--- src/rtl/clock_pkg.sv ---
// Shared types and constants for the time-setting controller.
package clock_pkg;

    typedef enum logic [2:0] {
        ST_RUN    = 3'd0,
        ST_SET_H  = 3'd1,
        ST_SET_M  = 3'd2,
        ST_SET_S  = 3'd3,
        ST_COMMIT = 3'd4
    } state_e;

    localparam int HOUR_MAX   = 23;
    localparam int MINSEC_MAX = 59;

    localparam logic [1:0] FIELD_NONE    = 2'd0;
    localparam logic [1:0] FIELD_HOURS   = 2'd1;
    localparam logic [1:0] FIELD_MINUTES = 2'd2;
    localparam logic [1:0] FIELD_SECONDS = 2'd3;

    function automatic logic [1:0] field_of(input state_e s);
        case (s)
            ST_SET_H: return FIELD_HOURS;
            ST_SET_M: return FIELD_MINUTES;
            ST_SET_S: return FIELD_SECONDS;
            default:  return FIELD_NONE;
        endcase
    endfunction

    function automatic logic is_edit(input state_e s);
        return (s == ST_SET_H) || (s == ST_SET_M) || (s == ST_SET_S);
    endfunction

endpackage

--- src/rtl/clock_set_controller_wrap_updown.sv ---
// Registered up/down counter wrapping over 0..MAX, with a parallel load.
module wrap_updown #(
    parameter int WIDTH = 6,
    parameter int MAX   = 59
) (
    input  logic             clk,
    input  logic             reset,
    input  logic             load_i,
    input  logic [WIDTH-1:0] load_val_i,
    input  logic             inc_i,
    input  logic             dec_i,
    input  logic             en_i,
    output logic [WIDTH-1:0] value_o
);

    localparam logic [WIDTH-1:0] MAX_V = WIDTH'(MAX);

    logic [WIDTH-1:0] value_q, value_d;

    // Load has priority; inc and dec together cancel out.
    always_comb begin
        value_d = value_q;
        if (load_i) begin
            value_d = load_val_i;
        end else if (en_i && inc_i && !dec_i) begin
            value_d = (value_q == MAX_V) ? '0 : value_q + WIDTH'(1);
        end else if (en_i && dec_i && !inc_i) begin
            value_d = (value_q == '0) ? MAX_V : value_q - WIDTH'(1);
        end
    end

    // Value register.
    always_ff @(posedge clk or posedge reset) begin
        if (reset) value_q <= '0;
        else       value_q <= value_d;
    end

    assign value_o = value_q;

endmodule

--- src/rtl/clock_set_controller.sv ---
// Front-panel time-setting sequencer: edits shadow HH:MM:SS and strobes a load.
//
// state     | meaning
// ----------+--------------------------------------------------
// ST_RUN    | normal timekeeping, counter free-running
// ST_SET_H  | editing hours, counter frozen
// ST_SET_M  | editing minutes, counter frozen
// ST_SET_S  | editing seconds, counter frozen
// ST_COMMIT | one-cycle load strobe of the shadow values
module clock_set_controller
    import clock_pkg::*;
#(
    parameter int TIMEOUT_SEC = 10,
    parameter int CNT_W       = 4
) (
    input  logic       clk,
    input  logic       reset,
    input  logic       tick_1hz_i,
    input  logic       tick_2hz_i,
    input  logic       mode_btn_i,
    input  logic       inc_btn_i,
    input  logic       dec_btn_i,
    input  logic [4:0] cur_hours_i,
    input  logic [5:0] cur_minutes_i,
    input  logic [5:0] cur_seconds_i,
    output logic       run_en_o,
    output logic       load_valid_o,
    output logic [4:0] load_hours_o,
    output logic [5:0] load_minutes_o,
    output logic [5:0] load_seconds_o,
    output logic [1:0] edit_field_o,
    output logic       blink_o
);

    localparam logic [CNT_W-1:0] CNT_TC = CNT_W'(TIMEOUT_SEC - 1);

    state_e           state_q, state_d;
    logic [CNT_W-1:0] cnt_q, cnt_d;
    logic             blink_q, blink_d;
    logic [1:0]       field_q, field_d;
    logic             any_btn;
    logic             timeout;
    logic             capture;

    assign any_btn = mode_btn_i | inc_btn_i | dec_btn_i;
    assign timeout = tick_1hz_i && !any_btn && (cnt_q == CNT_TC);
    assign capture = (state_q == ST_RUN) && mode_btn_i;

    // Next state, inactivity counter, blink phase and field decode.
    always_comb begin
        state_d = state_q;
        case (state_q)
            ST_RUN:    if (mode_btn_i) state_d = ST_SET_H;
            ST_SET_H:  if (mode_btn_i) state_d = ST_SET_M;
                       else if (timeout) state_d = ST_RUN;
            ST_SET_M:  if (mode_btn_i) state_d = ST_SET_S;
                       else if (timeout) state_d = ST_RUN;
            ST_SET_S:  if (mode_btn_i) state_d = ST_COMMIT;
                       else if (timeout) state_d = ST_RUN;
            ST_COMMIT: state_d = ST_RUN;
            default:   state_d = ST_RUN;
        endcase

        cnt_d = cnt_q;
        if (!is_edit(state_q) || (state_d != state_q) || any_btn) cnt_d = '0;
        else if (tick_1hz_i)                                       cnt_d = cnt_q + CNT_W'(1);

        blink_d = blink_q;
        if (!is_edit(state_q) || !is_edit(state_d) || any_btn) blink_d = 1'b0;
        else if (tick_2hz_i)                                    blink_d = ~blink_q;

        field_d = field_of(state_d);
    end

    // State and auxiliary registers.
    always_ff @(posedge clk or posedge reset) begin
        if (reset) begin
            state_q <= ST_RUN;
            cnt_q   <= '0;
            blink_q <= 1'b0;
            field_q <= FIELD_NONE;
        end else begin
            state_q <= state_d;
            cnt_q   <= cnt_d;
            blink_q <= blink_d;
            field_q <= field_d;
        end
    end

    // Shadow fields; mode in an edit state swallows any inc/dec in that cycle.
    wrap_updown #(.WIDTH(5), .MAX(HOUR_MAX)) u_hours (
        .clk        (clk),
        .reset      (reset),
        .load_i     (capture),
        .load_val_i (cur_hours_i),
        .inc_i      (inc_btn_i),
        .dec_i      (dec_btn_i),
        .en_i       ((state_q == ST_SET_H) && !mode_btn_i),
        .value_o    (load_hours_o)
    );

    wrap_updown #(.WIDTH(6), .MAX(MINSEC_MAX)) u_minutes (
        .clk        (clk),
        .reset      (reset),
        .load_i     (capture),
        .load_val_i (cur_minutes_i),
        .inc_i      (inc_btn_i),
        .dec_i      (dec_btn_i),
        .en_i       ((state_q == ST_SET_M) && !mode_btn_i),
        .value_o    (load_minutes_o)
    );

    wrap_updown #(.WIDTH(6), .MAX(MINSEC_MAX)) u_seconds (
        .clk        (clk),
        .reset      (reset),
        .load_i     (capture),
        .load_val_i (cur_seconds_i),
        .inc_i      (inc_btn_i),
        .dec_i      (dec_btn_i),
        .en_i       ((state_q == ST_SET_S) && !mode_btn_i),
        .value_o    (load_seconds_o)
    );

    assign run_en_o     = (state_q == ST_RUN);
    assign load_valid_o = (state_q == ST_COMMIT);
    assign edit_field_o = field_q;
    assign blink_o      = blink_q;

endmodule
--- config.mk ---
export PLATFORM = asap7
export DESIGN_NAME = clock_set_controller
export DESIGN_NICKNAME = d
export VERILOG_FILES = /design/src/rtl/clock_pkg.sv /design/src/rtl/clock_set_controller_wrap_updown.sv /design/src/rtl/clock_set_controller.sv
export SDC_FILE = /design/constraint.sdc
export NUM_CORES = 1
export LEC_CHECK = 0
export BUFFER_PORTS_ARGS = -buffer_cell BUFx4_ASAP7_75t_R
export CORE_MARGIN = 1
export CORE_UTILIZATION = 55
export CORNER = TC
export CTS_CLUSTER_DIAMETER = 40
export DETAILED_ROUTE_END_ITERATION = 12
export PLACE_DENSITY = 0.8
export REMOVE_ABC_BUFFERS = 1
export SETUP_SLACK_MARGIN = 15.0
export SLEW_MARGIN = 20
export SYNTH_ARGS = -nofsm -noshare
export SYNTH_HDL_FRONTEND = slang
export SYNTH_SLANG_ARGS = --single-unit
--- constraint.sdc ---
# times in ps, capacitances in fF
create_clock -name clk -period 380 [get_ports clk]
set_input_delay 76 -clock clk [delete_from_list [all_inputs] [get_ports clk]]
set_output_delay 76 -clock clk [all_outputs]
set_load 1 [all_outputs]
==> flow_summary.json, run 1 <==
{
  "hold_buffers": 0,
  "yosysWarnings": 1,
  "cts_max_path_buffers": 2,
  "drt-total-wl_um": 618,
  "io_buffers": 45,
  "dp_slack_ps": 62.2,
  "max-slew-margin-rel_pct": 33.5,
  "drt_first_pass_iters": 3,
  "fin_util_pct": 69.1,
  "critPathCaptureType": "primary output",
  "p_per_area_nw_per_um2": 14600,
  "drive_gt1_share_pct": 37.7,
  "area_growth_syn_to_layout_pct": 21.7,
  "synth_compound_area_share_pct": 19.5,
  "antenna_left": 0,
  "fin_nets": 335,
  "vias": 2490,
  "cts.clk_slew.worst_paths_ps": 44,
  "antenna_cells": 0,
  "die_h_um": 9.46,
  "tns_ps": 0,
  "gp_congestion": 0.573,
  "max_freq_mhz": 3310,
  "finalHoldViolCount": 0,
  "grt_pass1_wl_um": 1020,
  "die_area_um2": 89.5,
  "initial_core_util_pct": 56.8,
  "cts_root_buf": "BUFx2",
  "place_inst": 360,
  "crit_type": "flip-flop to primary output",
  "dp_hpwl_um": 469,
  "clock_latency_ps": 50,
  "fp.dieW_um": 9.46,
  "fin_crit_sh_pct": 79.4,
  "hold_path.class": "primary input to flip-flop",
  "yosysSeqAreaShare_pct": 30.9,
  "synth_adder_area_share_pct": 0,
  "drv_slew": 0,
  "worst-slew-pin-transition_ps": 213,
  "synth_seq_cells": 25,
  "htreeDepth": 1,
  "min_from": "cur_minutes_i[0]",
  "row_count": 27,
  "netlist_area_um2": 30.6,
  "core_area_um2": 53.9,
  "drc": 0,
  "cts_tree": "built",
  "finalSetupViolCount": 0,
  "synth_area_per_cell_um2": 0.123,
  "io_pins": 46,
  "grt_max_degree": 26,
  "path_max_fanout": 10,
  "synth_xor_area_share_pct": 8.42,
  "fin_skew_ps": 4.50,
  "syn-instance-count": 249,
  "cp.arrival_ps": 226,
  "cts.sinks": 25,
  "r2r-start": "edit_field_o[0]",
  "grt_usage_pct": 8.65,
  "fin_cells": 364,
  "drtIter0Drc": 52,
  "synth_comb_area_leader": "simple AND/OR/NAND/NOR gates",
  "setup_slack_ps": 78.1,
  "required_ps": 304,
  "cap_viol_max_count": 0,
  "layout_commonest_cell": "BUFx4",
  "wire_per_inst_um": 1.70,
  "overflow": 0,
  "holdWs_ps": 44.6,
  "async_flop_share_pct": 100,
  "final_cell_mix": "45 x BUFx4, 33 x INVx1, 25 x DFFASRHQNx1, 25 x TIEHIx1, 21 x AND2x2",
  "cts_made_buffers": 3,
  "cts_resized": 0,
  "ir_drop_mv": 3.21,
  "synth_ff_type": "DFFASRHQNx1",
  "grt_pass1_vias": 2256,
  "startpoint_type": "flip-flop",
  "post-cts-setup-buffers": 0,
  "synth-simple-area-share_pct": 31.5,
  "status": "completed",
  "vias_per_cell": 6.84,
  "p_leak_nw": 27.6,
  "fin_crit_ps": 302,
  "rsz0062_at_grt": "no",
  "startpoint": "state_q[1]",
  "synth.distinct_cells": 31
}
## logic make-up (layout without fill, tap and decap cells)
group	after synthesis	in the layout
AND/OR/NAND/NOR	104	104
flip-flops	25	25
XOR/XNOR	16	16
buffers and inverters	52	89
other	1	25
AO/OA/AOI/OAI	51	51
## cell usage after synthesis, types with 2 or more instances
master	n	area, µm²
NOR2x1	8	0.700
OA22x2	3	0.437
OA211x2	10	1.17
AND4x1	3	0.306
OA21x2	5	0.510
OR4x1	10	1.02
AND3x1	18	1.57
AO221x1	2	0.292
AOI21x1	2	0.233
AOI22x1	5	0.729
AO32x1	3	0.350
OR3x1	11	0.962
OR5x1	6	0.700
AO21x1	15	1.31
INVx1	33	1.44
AND2x2	21	1.84
DFFASRHQNx1	25	9.48
AND5x1	4	0.467
BUFx2	17	1.24
AO22x1	2	0.262
XNOR2x2	15	2.41
AOI221x1	2	0.408
NAND2x1	15	1.31
OR2x2	7	0.612
## layer usage
metal	part of all wire, %	GRT usage, %	routed length [µm]
M3	50	17.9	312
M6	0	0	0
M7	0	0	0
M5	2.6	1.88	16
M4	9.1	2.22	56
M2	38	19.8	232
## flip-flops by register name, summed over array words and instances (netlist names)
register           count
state_q                2
u_minutes.value_o      6
cnt_q                  4
u_hours.value_o        5
blink_o                1
u_seconds.value_o      6
edit_field_o           1
## through the flow
stage,instance area (µm²),power [mW]
finish,37.3,0.546
global route,37.3,0.567
CTS,37.3,0.545
detailed placement,37.0,0.512
global placement,37.0,0.509
floorplan,30.2,0.417
## where the power goes
group          total, mW  switching, mW  internal, mW
registers          0.162         0.0554         0.107
clock network     0.0347         0.0239        0.0108
logic              0.349          0.140         0.209
total              0.546          0.219         0.327
## worst paths after layout
kind,end,slack (ps),cells past startpoint
max in group asynchronous,cnt_q[0],264,2
setup reg to reg,u_minutes.value_o[5],89,6
hold / removal,u_minutes.value_o[0],45,2
hold reg to reg,cnt_q[1],73,2
setup / recovery,load_valid_o,78,4
min in group asynchronous,u_hours.value_o[4],80,2
## layout make-up
cell class	instances	area, µm²
clock buffers	4	0.292
fillers	318	16.7
inverters	33	1.44
multi-input cells	171	18.2
flip-flops and latches	25	9.48
well taps	54	1.57
tie cells	25	1.09
repair buffers	52	5.21
## worst max-delay path, stage by stage, from the launching register on
cell and delay (ps):
DFFASRHQNx1 70, BUFx3 32, AND2x2 27, AND2x2 20, BUFx4 25
Power figures use the tool's default switching activity.
==> inputs of run 2 (changes only) <==
clock period = 310 ps   (was 380 ps; I/O delays follow)
==> run 2 against run 1 <==
Against the previous run: critical path depth is the same; worst hold slack lost 14 ps; cell area grew 1.6%; largest cell class unchanged; setup slack lost 57 ps; routed wire length grew 1.1%; register-to-register slack lost 55 ps; flip-flop and latch count is the same; sequential power grew 15%.
==> flow_summary.json, run 2 (synthesis results as in run 1) <==
{
  "status": "completed",
  "layout_commonest_cell": "BUFx4",
  "post-cts-setup-buffers": 0,
  "dp_slack_ps": 10.4,
  "cts_max_path_buffers": 2,
  "finalSetupViolCount": 0,
  "setup_slack_ps": 21.0,
  "cp.arrival_ps": 227,
  "vias_per_cell": 6.69,
  "drtIter0Drc": 89,
  "drt-total-wl_um": 625,
  "grt_max_degree": 26,
  "hold_path.class": "primary input to flip-flop",
  "cts_made_buffers": 3,
  "gp_congestion": 0.553,
  "required_ps": 248,
  "cap_viol_max_count": 0,
  "fin_nets": 342,
  "overflow": 0,
  "seqCellArea_um2": 9.48,
  "max-slew-margin-rel_pct": 76.4,
  "drv_slew": 0,
  "cts_tree": "built",
  "htreeDepth": 1,
  "dpl-instance-area_um2": 37.6,
  "io_buffers": 45,
  "antenna_left": 0,
  "m2_length_um": 221,
  "holdWs_ps": 30.9,
  "grt_usage_pct": 8.94,
  "ir_drop_mv": 3.77,
  "p_per_area_nw_per_um2": 17900,
  "grt_pass1_vias": 2438,
  "multi_input_area_um2": 18.2,
  "vias": 2482,
  "tns_ps": 0,
  "nFillCells": 315,
  "die_area_um2": 89.5,
  "wire_per_inst_um": 1.68,
  "routed-wl-m3_um": 320,
  "io_pins": 46,
  "grt_pass1_wl_um": 1050,
  "cts_root_buf": "BUFx2",
  "area_growth_syn_to_layout_pct": 23.7,
  "worst-slew-pin-transition_ps": 75.4,
  "drc": 0,
  "core_area_um2": 53.9,
  "drt_first_pass_iters": 3,
  "dr_wl_m4_um": 60,
  "rsz0062_at_grt": "no",
  "fin_crit_ps": 289,
  "cts.sinks": 25,
  "hold_buffers": 0,
  "fin_crit_sh_pct": 93.2,
  "row_count": 27,
  "finalHoldViolCount": 0,
  "fp.dieW_um": 9.46,
  "path_max_fanout": 10,
  "startpoint_type": "flip-flop",
  "initial_core_util_pct": 56.8,
  "dp_hpwl_um": 490,
  "cts_resized": 0,
  "max_freq_mhz": 3460,
  "final_cell_mix": "45 x BUFx4, 33 x INVx1, 25 x DFFASRHQNx1, 25 x TIEHIx1, 21 x AND2x2",
  "cts.clk_slew.worst_paths_ps": 47,
  "p_leak_nw": 28.5,
  "antenna_cells": 0,
  "crit_type": "flip-flop to primary output",
  "drive_gt1_share_pct": 39.1,
  "design_area_um2": 37.9,
  "die_h_um": 9.46,
  "critPathCaptureType": "primary output",
  "fin_skew_ps": 6.34,
  "clock_latency_ps": 53
}
[run 2: changes by cell type in the layout (fill, tap and decap cells not counted)]
cell and delta:
BUFx3 +7
[run 2: stage by stage]
| step | instances | total power [mW] | utilization (%) |
|---|---|---|---|
| floorplan | 254 | 0.511 | - |
| global placement | 367 | 0.634 | 69.7 |
| finish | 371 | 0.679 | 70.3 |
| global route | 371 | 0.706 | 70.3 |
| detailed placement | 367 | 0.638 | 69.7 |
| CTS | 371 | 0.679 | 70.3 |
[run 2: where the power goes]
part	internal [mW]	switching [mW]
Combinational	0.266	0.182
Sequential	0.131	0.0569
Clock	0.0132	0.0304
Total	0.410	0.269
[run 2: final cells by class]
type	instances	area share, %
tap	54	4.16
multi-input combinational	171	48.0
inverter	33	3.81
timing repair buffer	59	15.4
tie	25	2.89
sequential	25	25.0
clock buffer	4	0.770
[run 2: worst paths after layout]
| check | startpoint | slack, ps | depth (start not counted) | end |
|---|---|---|---|---|
| max | state_q[1] | 21 | 4 | load_valid_o |
| min | cur_seconds_i[1] | 31 | 3 | u_seconds.value_o[1] |
| max reg2reg | edit_field_o[0] | 34 | 6 | u_minutes.value_o[5] |
| min reg2reg | cnt_q[1] | 73 | 2 | cnt_q[1] |
| max in group asynchronous | reset | 244 | 3 | u_seconds.value_o[0] |
| min in group asynchronous | reset | 39 | 3 | u_hours.value_o[1] |
[run 2: per-layer routing]
metal	global-route usage (%)	share of wire [%]	vias up
M1	-	-	975
M2	19.1	35	1332
M3	19.3	51	146
M4	2.27	9.6	29
M5	2.56	3.5	0
M6	0	0	0
M7	0	0	-
[run 2: critical path, stage by stage, from the launching register on]
cell and delay [ps]:
DFFASRHQNx1 70, BUFx3 32, AND2x2 27, AND2x2 20
BUFx4 25
==> inputs of run 3 (changes only) <==
RECOVER_POWER = 100   (was unset)
==> run 3 against run 2 <==
Against the previous run: flip-flop and latch count unchanged; clock power down 2%; utilization down 0.27 points; critical path depth unchanged; cell area down 0.38%; worst hold slack worse by 0.24 ps; routed wire length down 0.64%; sequential power about the same; sequential share of layout area up 0.097 points; via count down 0.60%.
==> flow_summary.json, run 3 (synthesis results as in run 1) <==
{
  "path_max_fanout": 10,
  "fin_skew_ps": 4.86,
  "finalHoldViolCount": 0,
  "overflow": 0,
  "cts.clk_slew.worst_paths_ps": 43,
  "critPathCaptureType": "primary output",
  "fin_crit_ps": 291,
  "cap_viol_max_count": 0,
  "hold_path.class": "primary input to flip-flop",
  "cts_tree": "built",
  "io_pins": 46,
  "hold_buffers": 0,
  "rrSetupSlack_ps": 25,
  "drv_slew": 0,
  "max-slew-margin-rel_pct": 65.2,
  "layout_commonest_cell": "BUFx4",
  "drt_first_pass_iters": 3,
  "cts_root_buf": "BUFx2",
  "vias_per_cell": 6.65,
  "cts.sinks": 25,
  "wire_per_inst_um": 1.67,
  "die_area_um2": 89.5,
  "routed-wl-m3_um": 324,
  "gp_congestion": 0.553,
  "cts_made_buffers": 3,
  "die_h_um": 9.46,
  "core_area_um2": 53.9,
  "cts_resized": 0,
  "antenna_left": 0,
  "power_mw": 0.673,
  "m2_length_um": 217,
  "antenna_cells": 0,
  "startpoint_type": "flip-flop",
  "area_growth_syn_to_layout_pct": 23.2,
  "tns_ps": 0,
  "crit_type": "flip-flop to primary output",
  "dpl-instance-area_um2": 37.6,
  "grt_max_degree": 26,
  "initial_core_util_pct": 56.8,
  "dp_hpwl_um": 490,
  "dr_wl_m4_um": 58,
  "drc": 0,
  "row_count": 27,
  "grt_pass1_vias": 2438,
  "holdWs_ps": 30.7,
  "dp_slack_ps": 10.4,
  "fin_util_pct": 70.0,
  "fp.dieW_um": 9.46,
  "fin_crit_sh_pct": 93.7,
  "vias": 2467,
  "grt_usage_pct": 8.94,
  "clock_latency_ps": 51,
  "cp.arrival_ps": 229,
  "fin_cells": 371,
  "fin_nets": 342,
  "cts_max_path_buffers": 2,
  "htreeDepth": 1,
  "worst-slew-pin-transition_ps": 111,
  "max_freq_mhz": 3440,
  "drive_gt1_share_pct": 39.1,
  "final_cell_mix": "45 x BUFx4, 33 x INVx1, 25 x DFFASRHQNx1, 25 x TIEHIx1, 21 x AND2x2",
  "setup_slack_ps": 19.4,
  "post-cts-setup-buffers": 0,
  "p_per_area_nw_per_um2": 17800,
  "grt_pass1_wl_um": 1050,
  "drtIter0Drc": 84,
  "p_leak_nw": 28.1,
  "design_area_um2": 37.7,
  "drt-total-wl_um": 621,
  "status": "completed",
  "place_inst": 367,
  "ir_drop_mv": 3.73,
  "finalSetupViolCount": 0,
  "io_buffers": 45,
  "rsz0062_at_grt": "no",
  "required_ps": 248
}
run 3: layout make-up:
| type | instances | area, µm² |
|---|---|---|
| Fill cell | 320 | 16.2 |
| Inverter | 33 | 1.44 |
| Sequential cell | 25 | 9.48 |
| Tie cell | 25 | 1.09 |
| Tap cell | 54 | 1.57 |
| Timing Repair Buffer | 59 | 5.67 |
| Multi-Input combinational cell | 171 | 18.2 |
| Clock buffer | 4 | 0.292 |
run 3: critical path, cell delays in order (launching register included):
cell	delay, ps
DFFASRHQNx1	68
BUFx2	35
AND2x2	29
AND2x2	20
BUFx4	25
run 3: final timing paths:
path / endpoint / cells past startpoint / from
max: load_valid_o / 4 / edit_field_o[0]
min: u_minutes.value_o[0] / 2 / cur_minutes_i[0]
max reg2reg: u_minutes.value_o[5] / 6 / edit_field_o[0]
min reg2reg: cnt_q[1] / 2 / cnt_q[1]
max in group asynchronous: u_minutes.value_o[3] / 3 / reset
min in group asynchronous: u_hours.value_o[1] / 3 / reset
run 3: report_power, final:
group	switching [mW]	internal, mW	leakage [nW]	total (mW)
clock	0.0295	0.0132	0.273	0.0427
sequential	0.0564	0.131	4.10	0.187
combinational	0.182	0.261	23.7	0.443
total	0.268	0.405	28.1	0.673
run 3: routing by layer:
layer	share of wire, %	up-vias	GRT usage [%]
M3	52	139	19.3
M1	-	974	-
M5	3.4	0	2.56
M6	0	0	0
M7	0	-	0
M4	9.3	26	2.27
M2	35	1328	19.1
